$ cat src/rtl/counter_pkg.sv
// Shared definitions for the dual-channel enable counter and its command driver.
package counter_pkg;

    // Enabled cycles per channel-1 increment unless overridden.
    localparam int DIV_DEFAULT = 4;

    // Width of both counter outputs; the driver's shadows match it.
    localparam int OUT_W = 64;

    typedef enum logic [1:0] {
        IDLE = 2'd0,
        RUN  = 2'd1,
        DONE = 2'd2
    } state_e;

    // Divide-phase register width: clog2(div), never narrower than one bit.
    function automatic int phase_width(input int div);
        return (div > 1) ? $clog2(div) : 1;
    endfunction

endpackage

$ cat src/rtl/counter_driver_if.sv
// Command handshake between a command source and the counter driver.
interface counter_driver_if #(
    parameter int CNT_W = 16
) ();

    logic             CmdValid;
    logic             CmdReady;
    logic             CmdSel;
    logic [CNT_W-1:0] CmdCount;
    logic             Hold;
    logic             Abort;
    logic             Done;
    logic             Aborted;

    // Command source side.
    modport master (
        output CmdValid, CmdSel, CmdCount, Hold, Abort,
        input  CmdReady, Done, Aborted
    );

    // Driver side.
    modport slave (
        input  CmdValid, CmdSel, CmdCount, Hold, Abort,
        output CmdReady, Done, Aborted
    );

endinterface

$ cat src/rtl/counter_shadow.sv
// Cycle-exact shadow of the counter: divide phase plus both 64-bit outputs.
module counter_shadow
    import counter_pkg::*;
#(
    parameter  int DIV  = DIV_DEFAULT,
    localparam int PH_W = phase_width(DIV)
) (
    input  logic             Clk,
    input  logic             Reset,
    input  logic             En,
    input  logic             Slt,
    output logic [PH_W-1:0]  Phase,
    output logic [OUT_W-1:0] Shadow0,
    output logic [OUT_W-1:0] Shadow1,
    output logic             Wrap
);

    localparam logic [PH_W-1:0] PH_LAST = PH_W'(DIV - 1);

    logic [PH_W-1:0]  phase_q,   phase_d;
    logic [OUT_W-1:0] shadow0_q, shadow0_d;
    logic [OUT_W-1:0] shadow1_q, shadow1_d;

    // Channel 1 completes an increment on the enabled cycle that leaves the last phase.
    assign Wrap = En && Slt && (phase_q == PH_LAST);

    // Next-state: channel 0 counts every enabled cycle, channel 1 every DIV-th.
    always_comb begin
        // NOTE: every always_comb output gets a default first, so no path can infer a latch.
        phase_d   = phase_q;
        shadow0_d = shadow0_q;
        shadow1_d = shadow1_q;
        if (En) begin
            if (!Slt) begin
                shadow0_d = shadow0_q + 1'b1;
            end else if (Wrap) begin
                phase_d   = '0;
                shadow1_d = shadow1_q + 1'b1;
            end else begin
                phase_d = phase_q + 1'b1;
            end
        end
    end

    // State registers with the shared synchronous reset.
    always_ff @(posedge Clk) begin
        // NOTE: sequential state uses <= so every register samples pre-edge values.
        if (Reset) begin
            phase_q   <= '0;
            shadow0_q <= '0;
            shadow1_q <= '0;
        end else begin
            phase_q   <= phase_d;
            shadow0_q <= shadow0_d;
            shadow1_q <= shadow1_d;
        end
    end

    assign Phase   = phase_q;
    assign Shadow0 = shadow0_q;
    assign Shadow1 = shadow1_q;

endmodule

$ cat src/rtl/counter_driver.sv
// Command-driven initiator: advances counter channel Slt by exactly N output counts.
module counter_driver
    import counter_pkg::*;
#(
    parameter  int CNT_W = 16,
    parameter  int DIV   = DIV_DEFAULT,
    localparam int PH_W  = phase_width(DIV)
) (
    input  logic             Clk,
    input  logic             Reset,
    counter_driver_if.slave  cmd,
    output logic             En,
    output logic             Slt,
    output logic [PH_W-1:0]  Phase,
    output logic [OUT_W-1:0] Shadow0,
    output logic [OUT_W-1:0] Shadow1
);

    state_e           state_q;
    logic             slt_q;
    logic             done_q;
    logic             aborted_q;
    logic [CNT_W-1:0] remaining_q;

    logic wrap;
    logic count_step;

    // Enable only while running, and never in a Hold or Abort cycle.
    assign En = (state_q == RUN) && !cmd.Hold && !cmd.Abort;

    // One output increment lands this cycle: every channel-0 enable, or a channel-1 wrap.
    assign count_step = En && (!slt_q || wrap);

    assign cmd.CmdReady = (state_q == IDLE);
    assign cmd.Done     = done_q;
    assign cmd.Aborted  = aborted_q;
    assign Slt          = slt_q;

    counter_shadow #(
        .DIV (DIV)
    ) u_shadow (
        .Clk     (Clk),
        .Reset   (Reset),
        .En      (En),
        .Slt     (slt_q),
        .Phase   (Phase),
        .Shadow0 (Shadow0),
        .Shadow1 (Shadow1),
        .Wrap    (wrap)
    );

    // Command FSM: accept in IDLE, count down in RUN, pulse Done for one cycle.
    always_ff @(posedge Clk) begin
        if (Reset) begin
            state_q     <= IDLE;
            slt_q       <= 1'b0;
            done_q      <= 1'b0;
            aborted_q   <= 1'b0;
            remaining_q <= '0;
        end else begin
            case (state_q)
                IDLE: begin
                    if (cmd.CmdValid) begin
                        slt_q       <= cmd.CmdSel;
                        remaining_q <= cmd.CmdCount;
                        if (cmd.CmdCount == '0) begin
                            state_q <= DONE;
                            done_q  <= 1'b1;
                        end else begin
                            state_q <= RUN;
                        end
                    end
                end
                RUN: begin
                    if (cmd.Abort) begin
                        state_q   <= DONE;
                        done_q    <= 1'b1;
                        aborted_q <= 1'b1;
                    end else if (count_step) begin
                        remaining_q <= remaining_q - 1'b1;
                        if (remaining_q == CNT_W'(1)) begin
                            state_q <= DONE;
                            done_q  <= 1'b1;
                        end
                    end
                end
                DONE: begin
                    state_q   <= IDLE;
                    done_q    <= 1'b0;
                    aborted_q <= 1'b0;
                end
                default: begin
                    state_q <= IDLE;
                end
            endcase
        end
    end

endmodule

$ cat src/flat_wrapper.sv
// flat-port wrapper written by rule: the top's interface ports become plain ports
module counter_driver_flat import counter_pkg::*;
#(
    parameter  int CNT_W = 16,
    parameter  int DIV   = DIV_DEFAULT,
    localparam int PH_W  = phase_width(DIV)
)
  (Clk, Reset, En, Slt, Phase, Shadow0, Shadow1, cmd_CmdValid, cmd_CmdSel, cmd_CmdCount, cmd_Hold, cmd_Abort, cmd_CmdReady, cmd_Done, cmd_Aborted);
  counter_driver_if #(.CNT_W(CNT_W)) cmd_i ();
  input  logic Clk;
  input  logic Reset;
  output logic En;
  output logic Slt;
  output logic [PH_W-1:0] Phase;
  output logic [OUT_W-1:0] Shadow0;
  output logic [OUT_W-1:0] Shadow1;
  input wire logic [$bits(cmd_i.CmdValid)-1:0] cmd_CmdValid;
  input wire logic [$bits(cmd_i.CmdSel)-1:0] cmd_CmdSel;
  input wire logic [$bits(cmd_i.CmdCount)-1:0] cmd_CmdCount;
  input wire logic [$bits(cmd_i.Hold)-1:0] cmd_Hold;
  input wire logic [$bits(cmd_i.Abort)-1:0] cmd_Abort;
  output wire logic [$bits(cmd_i.CmdReady)-1:0] cmd_CmdReady;
  output wire logic [$bits(cmd_i.Done)-1:0] cmd_Done;
  output wire logic [$bits(cmd_i.Aborted)-1:0] cmd_Aborted;
  assign cmd_i.CmdValid = cmd_CmdValid;
  assign cmd_i.CmdSel = cmd_CmdSel;
  assign cmd_i.CmdCount = cmd_CmdCount;
  assign cmd_i.Hold = cmd_Hold;
  assign cmd_i.Abort = cmd_Abort;
  assign cmd_CmdReady = cmd_i.CmdReady;
  assign cmd_Done = cmd_i.Done;
  assign cmd_Aborted = cmd_i.Aborted;
  counter_driver #(.CNT_W(CNT_W), .DIV(DIV)) u_core (.Clk(Clk), .Reset(Reset), .cmd(cmd_i), .En(En), .Slt(Slt), .Phase(Phase), .Shadow0(Shadow0), .Shadow1(Shadow1));
endmodule
$ cat config.mk
export PLATFORM = ihp-sg13g2
export DESIGN_NAME = counter_driver_flat
export DESIGN_NICKNAME = d
export VERILOG_FILES = /design/src/rtl/counter_pkg.sv /design/src/rtl/counter_driver_if.sv /design/src/rtl/counter_shadow.sv /design/src/rtl/counter_driver.sv /design/src/flat_wrapper.sv
export SDC_FILE = /design/constraint.sdc
export NUM_CORES = 1
export LEC_CHECK = 0
export ABC_AREA = 1
export BUFFER_PORTS_ARGS = -buffer_cell sg13g2_buf_2
export CAP_MARGIN = 15
export CORE_MARGIN = 20
export CORE_UTILIZATION = 34
export CTS_CLUSTER_DIAMETER = 80
export CTS_CLUSTER_SIZE = 4
export DETAILED_ROUTE_END_ITERATION = 7
export PLACE_DENSITY = 0.51
export REMOVE_ABC_BUFFERS = 1
export SLEW_MARGIN = 20
export SYNTH_ARGS = -nofsm -noshare
export SYNTH_HDL_FRONTEND = slang
export SYNTH_HIERARCHICAL = 1
export SYNTH_SLANG_ARGS = --single-unit
$ cat constraint.sdc
create_clock -name Clk -period 3.4 [get_ports Clk]
set_clock_uncertainty 0.1 [all_clocks]
set_input_delay 0 -clock Clk [delete_from_list [all_inputs] [get_ports Clk]]
set_output_delay 0 -clock Clk [all_outputs]
set_load 0.005 [all_outputs]
[Word-level counts from Yosys, hierarchy flattened]
Cells that the tools add are included.
Operators by class
  $add $sub $neg: 4
  eq/ne operators: 11
  multiplexer cells: 19
  bitwise gates (word level): 1
  reduce and logical (&&, ||, !) cells: 22
Operator list (number)
  64-bit by 1-bit adder with 64-bit output, second input constant: 2
  16-bit 2-to-1 mux: 3
  16-bit case mux with 2 select lines: 1
  16-bit by 1-bit equality test with 1-bit output, second input constant: 1
  16-bit zero test: 1
  16-bit by 1-bit subtractor with 16-bit output, second input constant: 1
  2-bit 2-to-1 mux: 6
  2-bit AND reduction: 4
  1-bit 2-to-1 mux: 6
  2-bit inequality test, second input constant: 3
  3-bit AND reduction: 2
  1-bit logical AND: 5
  5-bit AND reduction: 1
  2-bit equality test, second input constant: 2
  2-bit by 1-bit inequality test with 1-bit output, second input constant: 2
  2-bit case mux with 2 select lines: 1
  4-bit AND reduction: 1
  2-bit nonzero test: 2
  1-bit zero test: 3
  3-bit by 2-bit inequality test with 1-bit output, second input constant: 1
  3-bit inequality test, second input constant: 1
  1-bit case mux with 3 select lines: 1
  3-bit nonzero test: 1
  2-bit by 1-bit adder with 2-bit output, second input constant: 1
  other kinds (5): 5
Word-level totals
  bits in registers: 151
  bits of input ports: 22
  output and inout bits: 135
  word-level logic and storage cells: 65

[Depth between registers and ports, before layout]
Gate-level depths: netlist of run 1.
  depth in word-level cells: 10
  gate-level depth with buffers: 21
  gate-level depth less buffers: 21

[Modules after synthesis]
Netlist of run 1, hierarchy kept.
By module, submodules not included
  counter_shadow: instances 1, cells each 824, area each 12073.0 sq um, sequential area each 6368.5 sq um
  counter_driver: instances 1, cells each 201, area each 2494.8 sq um, sequential area each 1028.8 sq um

[Least setup slack after synthesis of run 1]
OpenSTA, ideal clock, no wires.
  path type: reg2reg
  start point: reg u_core.state_q[0]
  end point: reg u_core.u_shadow.shadow1_q[36], in the netlist u_core/u_shadow/Shadow1[36]
  setup time: 119 ps
  data arrival time: 1752 ps
  data required time: 3181 ps
  path slack: 1429 ps
  stages on the path, launching flop included: 22
  buffers on the path: 0
  period minus slack after synthesis: 1971 ps
  cells stage by stage: dfrbpq_1 inv_2 nor2_2 nand3_1 inv_2 nand2_1 nor2b_2 nand2_2 inv_2 nand2_2 nor2_2 inv_4 nor2_2 nand2_2 nor2_2 inv_2 nor3_2 nand3_1 nor2_2 nand2_2 nand2_2 nor2_2
On the way
  cells in the longest elaborated chain, start to end: 6
RTL lines
  start: declaration: line counter_driver.sv:19  | state_e state_q;
  start signal: assignment: line counter_driver.sv:55  | state_q <= IDLE;
  start signal: assignment: line counter_driver.sv:67  | state_q <= DONE;
  start signal: assignment: line counter_driver.sv:70  | state_q <= RUN;
  2-bit by 1-bit equality test with 1-bit output: line counter_driver.sv:29  | assign En = (state_q == RUN) && !cmd.Hold && !cmd.Abort;
  1-bit logical AND (2 in a row): line counter_driver.sv:29
  net En: line flat_wrapper.sv:12  | output logic En;
  1-bit logical AND (2 in a row): line counter_shadow.sv:25  | assign Wrap = En && Slt && (phase_q == PH_LAST);
  net u_core.wrap: line counter_driver.sv:25  | logic wrap;
  3-bit AND reduction (no line)
  end signal: assignment: line counter_shadow.sv:55  | shadow1_q <= shadow1_d;
  end: declaration: line counter_shadow.sv:22  | logic [OUT_W-1:0] shadow1_q, shadow1_d;
The timed path passes the listed nets, and every way through them passes these cells.
A chain may end at the register's enable or synchronous reset.

[Worst setup path in the final report of run 1]
  start point: reg u_core.state_q[0]
  end point: reg u_core.u_shadow.shadow0_q[26], in the netlist u_core/u_shadow/Shadow0[26]
On the way
  cells in the longest elaborated chain, start to end: 4
RTL lines
  2-bit by 1-bit equality test with 1-bit output: line counter_driver.sv:29
  1-bit logical AND (2 in a row): line counter_driver.sv:29
  2-bit AND reduction (no line)
  end signal: assignment: line counter_shadow.sv:54  | shadow0_q <= shadow0_d;
  end: declaration: line counter_shadow.sv:21  | logic [OUT_W-1:0] shadow0_q, shadow0_d;
No other way between the ends.

==> metrics.txt, run 1 <==
Syn Inst Count 1,025; Tcrit/Tclk final 73.4%; via/cell ratio 5.22; Syn Area/Cell 14.2 um^2; CP max stage delay 0.26 ns; Routed WL per cell 22.4 um; WL Metal3 14,700 um; final setup TNS 0 ns; Final min period 2.50 ns; PostCTS Resize Cnt 0; largest net degree at the start of global routing 17; Layout area overhead 31.1%; register bit total from synthesis 151; antenna-violating nets left 0; final net count 1,440; clock transition at the registers of the reported paths 0.03 ns; max-fanout violation count 1; Worst IR Drop VDD 5.89 mV; final core occ 45.3%; CTS tree built; pwr dens 245 nW/um^2; Syn Std Cell Area 14,600 um^2; cell chosen for the clock root buf_8; CP arrival 2.64 ns; TritonCTS Buffers 49; Max H-tree Level 5; Max-Cap Viols 0; Synth Flop Type dfrbpq_1; Hold WS 0.104 ns; Slew @ Worst Pin 0.297 ns; vias in the first global route 7,753; unrepaired setup endpoints after global routing false; status finished with violations; Metal3 GRT Util 11.9%; detailed-placement wirelength estimate 25,000 um; aggregate global-route resource usage 7.03%; Worst setup SP type flop; failing checks max-fanout violations; die footprint 61,000 um^2; Max FO, Critical Path 8; grt Metal4 use 0%; worst endpoint required time 3.55 ns; Setup Crit Path Kind reg2reg; Final Max Slew Viols 0; post-synth cell types 30; post-synthesis sequential area ratio 50.8%; DRC Markers 0; worst min path class in2reg; total core area 42,100 um^2; Rows 54; Port Buf Inserts 156; CP endpoint kind flop; fmax 0.400 GHz; commonest non-fill, non-tap cell in the layout inv_1; Setup Fix Bufs, Post-CTS 0; CP Cell Sequence inv_2 > nor2_2 > nand3_1 > inv_2 > nor2b_2 > inv_1 > nor3_2 > nand4_1 > nor3_1 > nand4_1 > nor3_2 > nand2b_1 > inv_1 > nor2_1 > nor3_1; CTS Buffer Depth 3; die width 247 um; busiest grt layer Metal2; antenna fix cells 0; Detailed Route Iter0 Violations 252; gr ovfl total 0; slew margin rel. 88.2%; share of layout cells above drive strength 1 18.3%; cell family contributing the most delay on the critical path simple AND/OR/NAND/NOR gates; Vias 7,437; Synthesis Warnings 5; n_taps 0; Die Height 247 um; DR pass1 iterations 4; I/O pin count 157; cell with the largest stage delay on the worst path nor2b_2; WL Metal2 16,900 um; GRT Metal2 Usage 16.7%; initial antenna violation count 0; FF-to-FF setup slack 0.90 ns; Clock Sinks 151; Setup violations, final 0; worst skew pair latency 0.38 ns; endpoints failing hold 0; most frequent cells in the layout 165 x inv_1, 156 x buf_2, 151 x dfrbpq_1, 151 x tiehi, 138 x nor2_1; Initial Util 34.6%; first-pass GRT wire length 50,300 um; routed wire length 31,900 um; Leak Pwr 1.51 uW; DR WL Metal4 322 um; GP Congestion 0.531; CP Buf/Inv Count 4
==> per-stage QoR <==
stage	instance area, um^2	total power [uW]	std cells	setup slack [ns]
floorplan	15500	2570	1154	1.19
finish	19100	4670	1425	0.903
CTS	19100	4710	1425	0.862
global route	19100	4840	1425	0.504
global placement	17100	2630	1340	0.992
detailed placement	17100	2630	1340	0.864
==> timing repair <==
action	4_1_cts	5_1_grt
endpoints found under the setup margin	0	0
hold buffers	27	0
endpoints found under the hold margin	37	0
==> final cells by class <==
class                      instances  area [um^2]
sequential                       151         7400
tie                              151         1100
multi-input combinational        685         6050
clock inverter                     9         49.0
fill                            2677        23000
clock buffer                      49         1500
timing repair buffer             213         2070
inverter                         167          933
==> power by group <==
| group | internal (uW) | switching (uW) |
|---|---|---|
| clock | 1400 | 640 |
| sequential | 2440 | 11.3 |
| combinational | 68.1 | 111 |
==> flip-flops by register name (all words and copies together), names as in the netlist <==
name and flops:
u_core/Slt 1, u_core/u_shadow/Shadow1 64, u_core/cmd.Done 1, u_core/u_shadow/Phase 2
u_core/state_q 2, u_core/u_shadow/Shadow0 64, u_core/remaining_q 16, u_core/cmd.Aborted 1
==> layer usage <==
metal	vias to the layer above	part of all wire, %
Metal1	4101	-
Metal5	-	0
Metal3	45	46
Metal4	0	1.0
Metal2	3291	53
==> worst register-to-register path, delay by kind of cell (launching register included) <==
family,cells,stage delay (ns)
flip-flops,1,0.19
AND/OR/NAND/NOR,11,1.66
buffers and inverters,4,0.43
==> cell usage after synthesis (2+ instances only) <==
library cell  count  share of area, %
inv_1           156               5.8
dfrbpq_1        151                51
nor2_1          138               6.9
nand2_1         117               5.8
a21oi_1          91               5.7
nor3_1           87               5.4
o21ai_1          69               4.3
nand3_1          35               2.2
nand4_1          29               2.2
nor2b_1          27               1.7
buf_1            17              0.85
nor2_2           17               1.3
nand2_2          11              0.82
nand2b_1         11              0.69
and2_1           10              0.62
inv_2            10              0.50
nor3_2           10               1.1
nor4_1            7              0.52
a221oi_1          6              0.60
and3_1            6              0.52
nor2b_2           6              0.52
xnor2_1           4              0.40
nand3b_1          2              0.17
tiehi             2              0.10
==> path summary, 6_finish.rpt <==
path	from	end	depth (start not counted)
worst max-delay path	u_core/state_q[0]$_SDFFE_PP0P_	u_core/u_shadow/Shadow0[26]$_SDFFE_PP0P_	15
worst min-delay path	Reset	u_core/u_shadow/Shadow1[8]$_SDFFE_PP0P_	3
worst max register to register	u_core/state_q[0]$_SDFFE_PP0P_	u_core/u_shadow/Shadow0[26]$_SDFFE_PP0P_	15
worst min register to register	u_core/u_shadow/Shadow1[14]$_SDFFE_PP0P_	u_core/u_shadow/Shadow1[14]$_SDFFE_PP0P_	2
==> kinds of logic (layout without fill, tap and decap cells) <==
family          Yosys count  count (layout)  synth area share [%]
simple gates            514             514                  30.5
flops                   151             151                  50.8
buf+inv                 187             438                  7.57
other cells               2             151                0.0996
xor+xnor                  4               4                 0.399
compound gates          167             167                  10.6
No activity file was read; power rests on OpenSTA's default activity.
==> inputs of run 2 (changes only) <==
--- a/config.mk
+++ b/config.mk
@@ -5,7 +5,7 @@
 export SDC_FILE = /design/constraint.sdc
 export NUM_CORES = 1
 export LEC_CHECK = 0
-export ABC_AREA = 1
+export ABC_AREA = 0
 export BUFFER_PORTS_ARGS = -buffer_cell sg13g2_buf_2
 export CAP_MARGIN = 15
 export CORE_MARGIN = 20
@@ -13,7 +13,7 @@
 export CTS_CLUSTER_DIAMETER = 80
 export CTS_CLUSTER_SIZE = 4
 export DETAILED_ROUTE_END_ITERATION = 7
-export PLACE_DENSITY = 0.51
+export PLACE_DENSITY = 0.53
 export REMOVE_ABC_BUFFERS = 1
 export SLEW_MARGIN = 20
 export SYNTH_ARGS = -nofsm -noshare
==> constraint.sdc (replaced) <==
create_clock -name Clk -period 2 [get_ports Clk]
set_clock_uncertainty 0.1 [all_clocks]
set_input_delay 0 -clock Clk [delete_from_list [all_inputs] [get_ports Clk]]
set_output_delay 0 -clock Clk [all_outputs]
set_load 0.005 [all_outputs]
==> metrics.txt, run 2 <==
status finished with violations; failing checks max-fanout violations; pwr dens 400 nW/um^2; Synthesis Warnings 5; simple-gate portion of the synthesized area 29.7%; synth cell count leaders 151 x dfrbpq_1, 119 x nor2_1, 63 x o21ai_1; final net count 1,370; Reg area 7400 um^2; GP Congestion 0.522; most used cell, CP nand4_1; routed wire length 32,700 um; Rows 55; TritonCTS Buffers 49; Slew @ Worst Pin 0.380 ns; Leak Pwr 1.59 uW; Final min period 1.89 ns; endpoints failing hold 0; sw power 1290 uW; die width 252 um; FF-to-FF setup slack 0.11 ns; fill count 2,721; CP Cell Sequence nor2b_1 > and2_1 > nand4_1 > buf_2 > inv_1 > nand2b_1 > nand4_1 > o21ai_1 > nand2_1 > dlygate4sd3_1 > a21oi_1; Max-Cap Viols 0; antenna fix cells 0; CP Capture Point u_core/cmd.Done$_SDFFE_PP0P_; most frequent cells in the layout 166 x buf_2, 151 x dfrbpq_1, 151 x tiehi; Clock Sinks 151; Synth area leader dfrbpq_1; CTS tree built; compound-cell area share of the yosys netlist 7.95%; Internal Power 6640 uW; Synth Flop Type dfrbpq_1; Syn Inst Count 935; Setup WS pre-CTS 0.0517 ns; largest family of logic cells by synthesized area simple AND/OR/NAND/NOR gates; Final WS setup 0.105 ns; Setup violations, final 0; first-pass GRT wire length 51,200 um; gr ovfl total 0; n_taps 0; die footprint 63,400 um^2; Detailed Route Iter0 Violations 309; worst endpoint required time 2.14 ns; count leader, synth dfrbpq_1; vias in the first global route 7,792; detailed-placement wirelength estimate 25,000 um; cell chosen for the clock root buf_8; commonest non-fill, non-tap cell in the layout buf_2; CP arrival 2.04 ns; Post-DP Area 17,900 um^2; Tcrit/Tclk final 94.7%; worst min path class in2reg; largest net degree at the start of global routing 17; mux share of post-synthesis cell area 3.57%; Setup crit start u_core/state_q[0]$_SDFFE_PP0P_; register bit total from synthesis 151; Syn Std Cell Area 15,300 um^2; antenna-violating nets left 0; I/O pin count 157; hold path depth 4; DR pass1 iterations 5; top cells by area, synth dfrbpq_1 49%, nor2_1 5.7%, nand4_1 3.9%; Setup Crit Path Kind reg2reg; Worst IR Drop VDD 4.95 mV; CP endpoint kind flop; aggregate global-route resource usage 6.92%; RR Startpoint u_core/state_q[0]$_SDFFE_PP0P_; fmax 0.528 GHz; Yosys top cell area share 48.5%; post-synthesis sequential area ratio 48.5%; initial antenna violation count 0; CTS Buffer Depth 3; sequential share of power 52.4%; combinational fraction of design power 3.9%; CP max stage delay 0.40 ns; cell with the largest stage delay on the worst path dlygate4sd3_1; worst skew pair latency 0.37 ns; total core area 43,900 um^2; Max H-tree Level 5; Port Buf Inserts 156; max-fanout violation count 1; area of the multi-input gates 7110 um^2; FF-to-FF End u_core/cmd.Done$_SDFFE_PP0P_; slew margin rel. 84.8%; Initial Util 34.7%; share of layout cells above drive strength 1 17.3%; XOR/XNOR Fraction of Synth Area 5.43%; Routed WL per cell 24.1 um; Layout area overhead 30.2%; Syn Area/Cell 16.3 um^2; Die Height 252 um; post-synth cell types 33; Final Max Slew Viols 0; switching part of the total 16.2%; via/cell ratio 5.53; final setup TNS 0 ns; Vias 7,495; reg2reg path depth 11; DRC Markers 0; Clk pwr share 43.7%; clock transition at the registers of the reported paths 0.03 ns; final instance area 19,900 um^2; Max FO, Critical Path 7; Worst setup SP type flop
-- run 2: per-layer routing --
metal | vias to the layer above | wire length [um] | global-route usage [%]
Metal1 | 4074 | - | -
Metal2 | 3328 | 17400 | 16.9
Metal3 | 93 | 14600 | 11.2
Metal4 | 0 | 678 | 0.166
Metal5 | - | 0 | 0
-- run 2: cell families after synthesis --
kind of cell    count (synthesis)
simple gates                  474
flops                         151
compound gates                131
buf+inv                        90
xor+xnor                       57
mux                            30
other cells                     2
-- run 2: worst min-delay path by stage --
stage / start / endpoint / slack (ns)
3_5_place_dp: cmd_CmdSel / u_core/Slt$_SDFFE_PP0P_ / 0.08
3_3_place_gp: cmd_CmdSel / u_core/Slt$_SDFFE_PP0P_ / 0.08
6_report: cmd_Abort / u_core/cmd.Aborted$_SDFFE_PP0P_ / 0.12
2_1_floorplan: Reset / u_core/Slt$_SDFFE_PP0P_ / -0.05
5_1_grt: cmd_Abort / u_core/cmd.Aborted$_SDFFE_PP0P_ / 0.10
4_1_cts: cmd_Abort / u_core/cmd.Aborted$_SDFFE_PP0P_ / 0.1
-- run 2: power by group through the flow --
stage / sequential, uW / combinational, uW / clock (uW)
global placement: 4190 / 273 / 0
CTS: 4160 / 306 / 3540
detailed placement: 4190 / 272 / 0
global route: 4160 / 350 / 3690
finish: 4160 / 308 / 3460
floorplan: 4190 / 154 / 0
-- run 2: final cells by class --
type	count	share of cell area (%)
Clock buffer	49	7.57
Inverter	29	0.795
Timing Repair Buffer	274	12.8
Clock inverter	9	0.247
Multi-Input combinational cell	692	35.8
Sequential cell	151	37.3
Tie cell	151	5.52
-- run 2: metrics by stage --
| step | total power [uW] | std cells | utilization, % | hold slack, ns |
|---|---|---|---|---|
| finish | 7930 | 1355 | 45.2 | 0.122 |
| global route | 8200 | 1355 | 45.2 | 0.101 |
| CTS | 8000 | 1351 | 45.1 | 0.0965 |
| detailed placement | 4470 | 1268 | 40.7 | 0.0802 |
| global placement | 4470 | 1268 | 40.7 | 0.0817 |
| floorplan | 4340 | 1023 | - | -0.0473 |
-- run 2: timing repair --
action                                  CTS  global route
resized for setup                         0             1
endpoints found under the hold margin    55             0
setup buffers                             0             4
hold buffers                             25             0
endpoints found under the setup margin    0            29
-- run 2: worst max-delay path: cells and delay by family, from the launching register on --
kind	cells	cell delay, ns
and+or+nand+nor	6	0.67
DFF	1	0.17
buffers and inverters	3	0.62
AOI/OAI and AO/OA	2	0.20
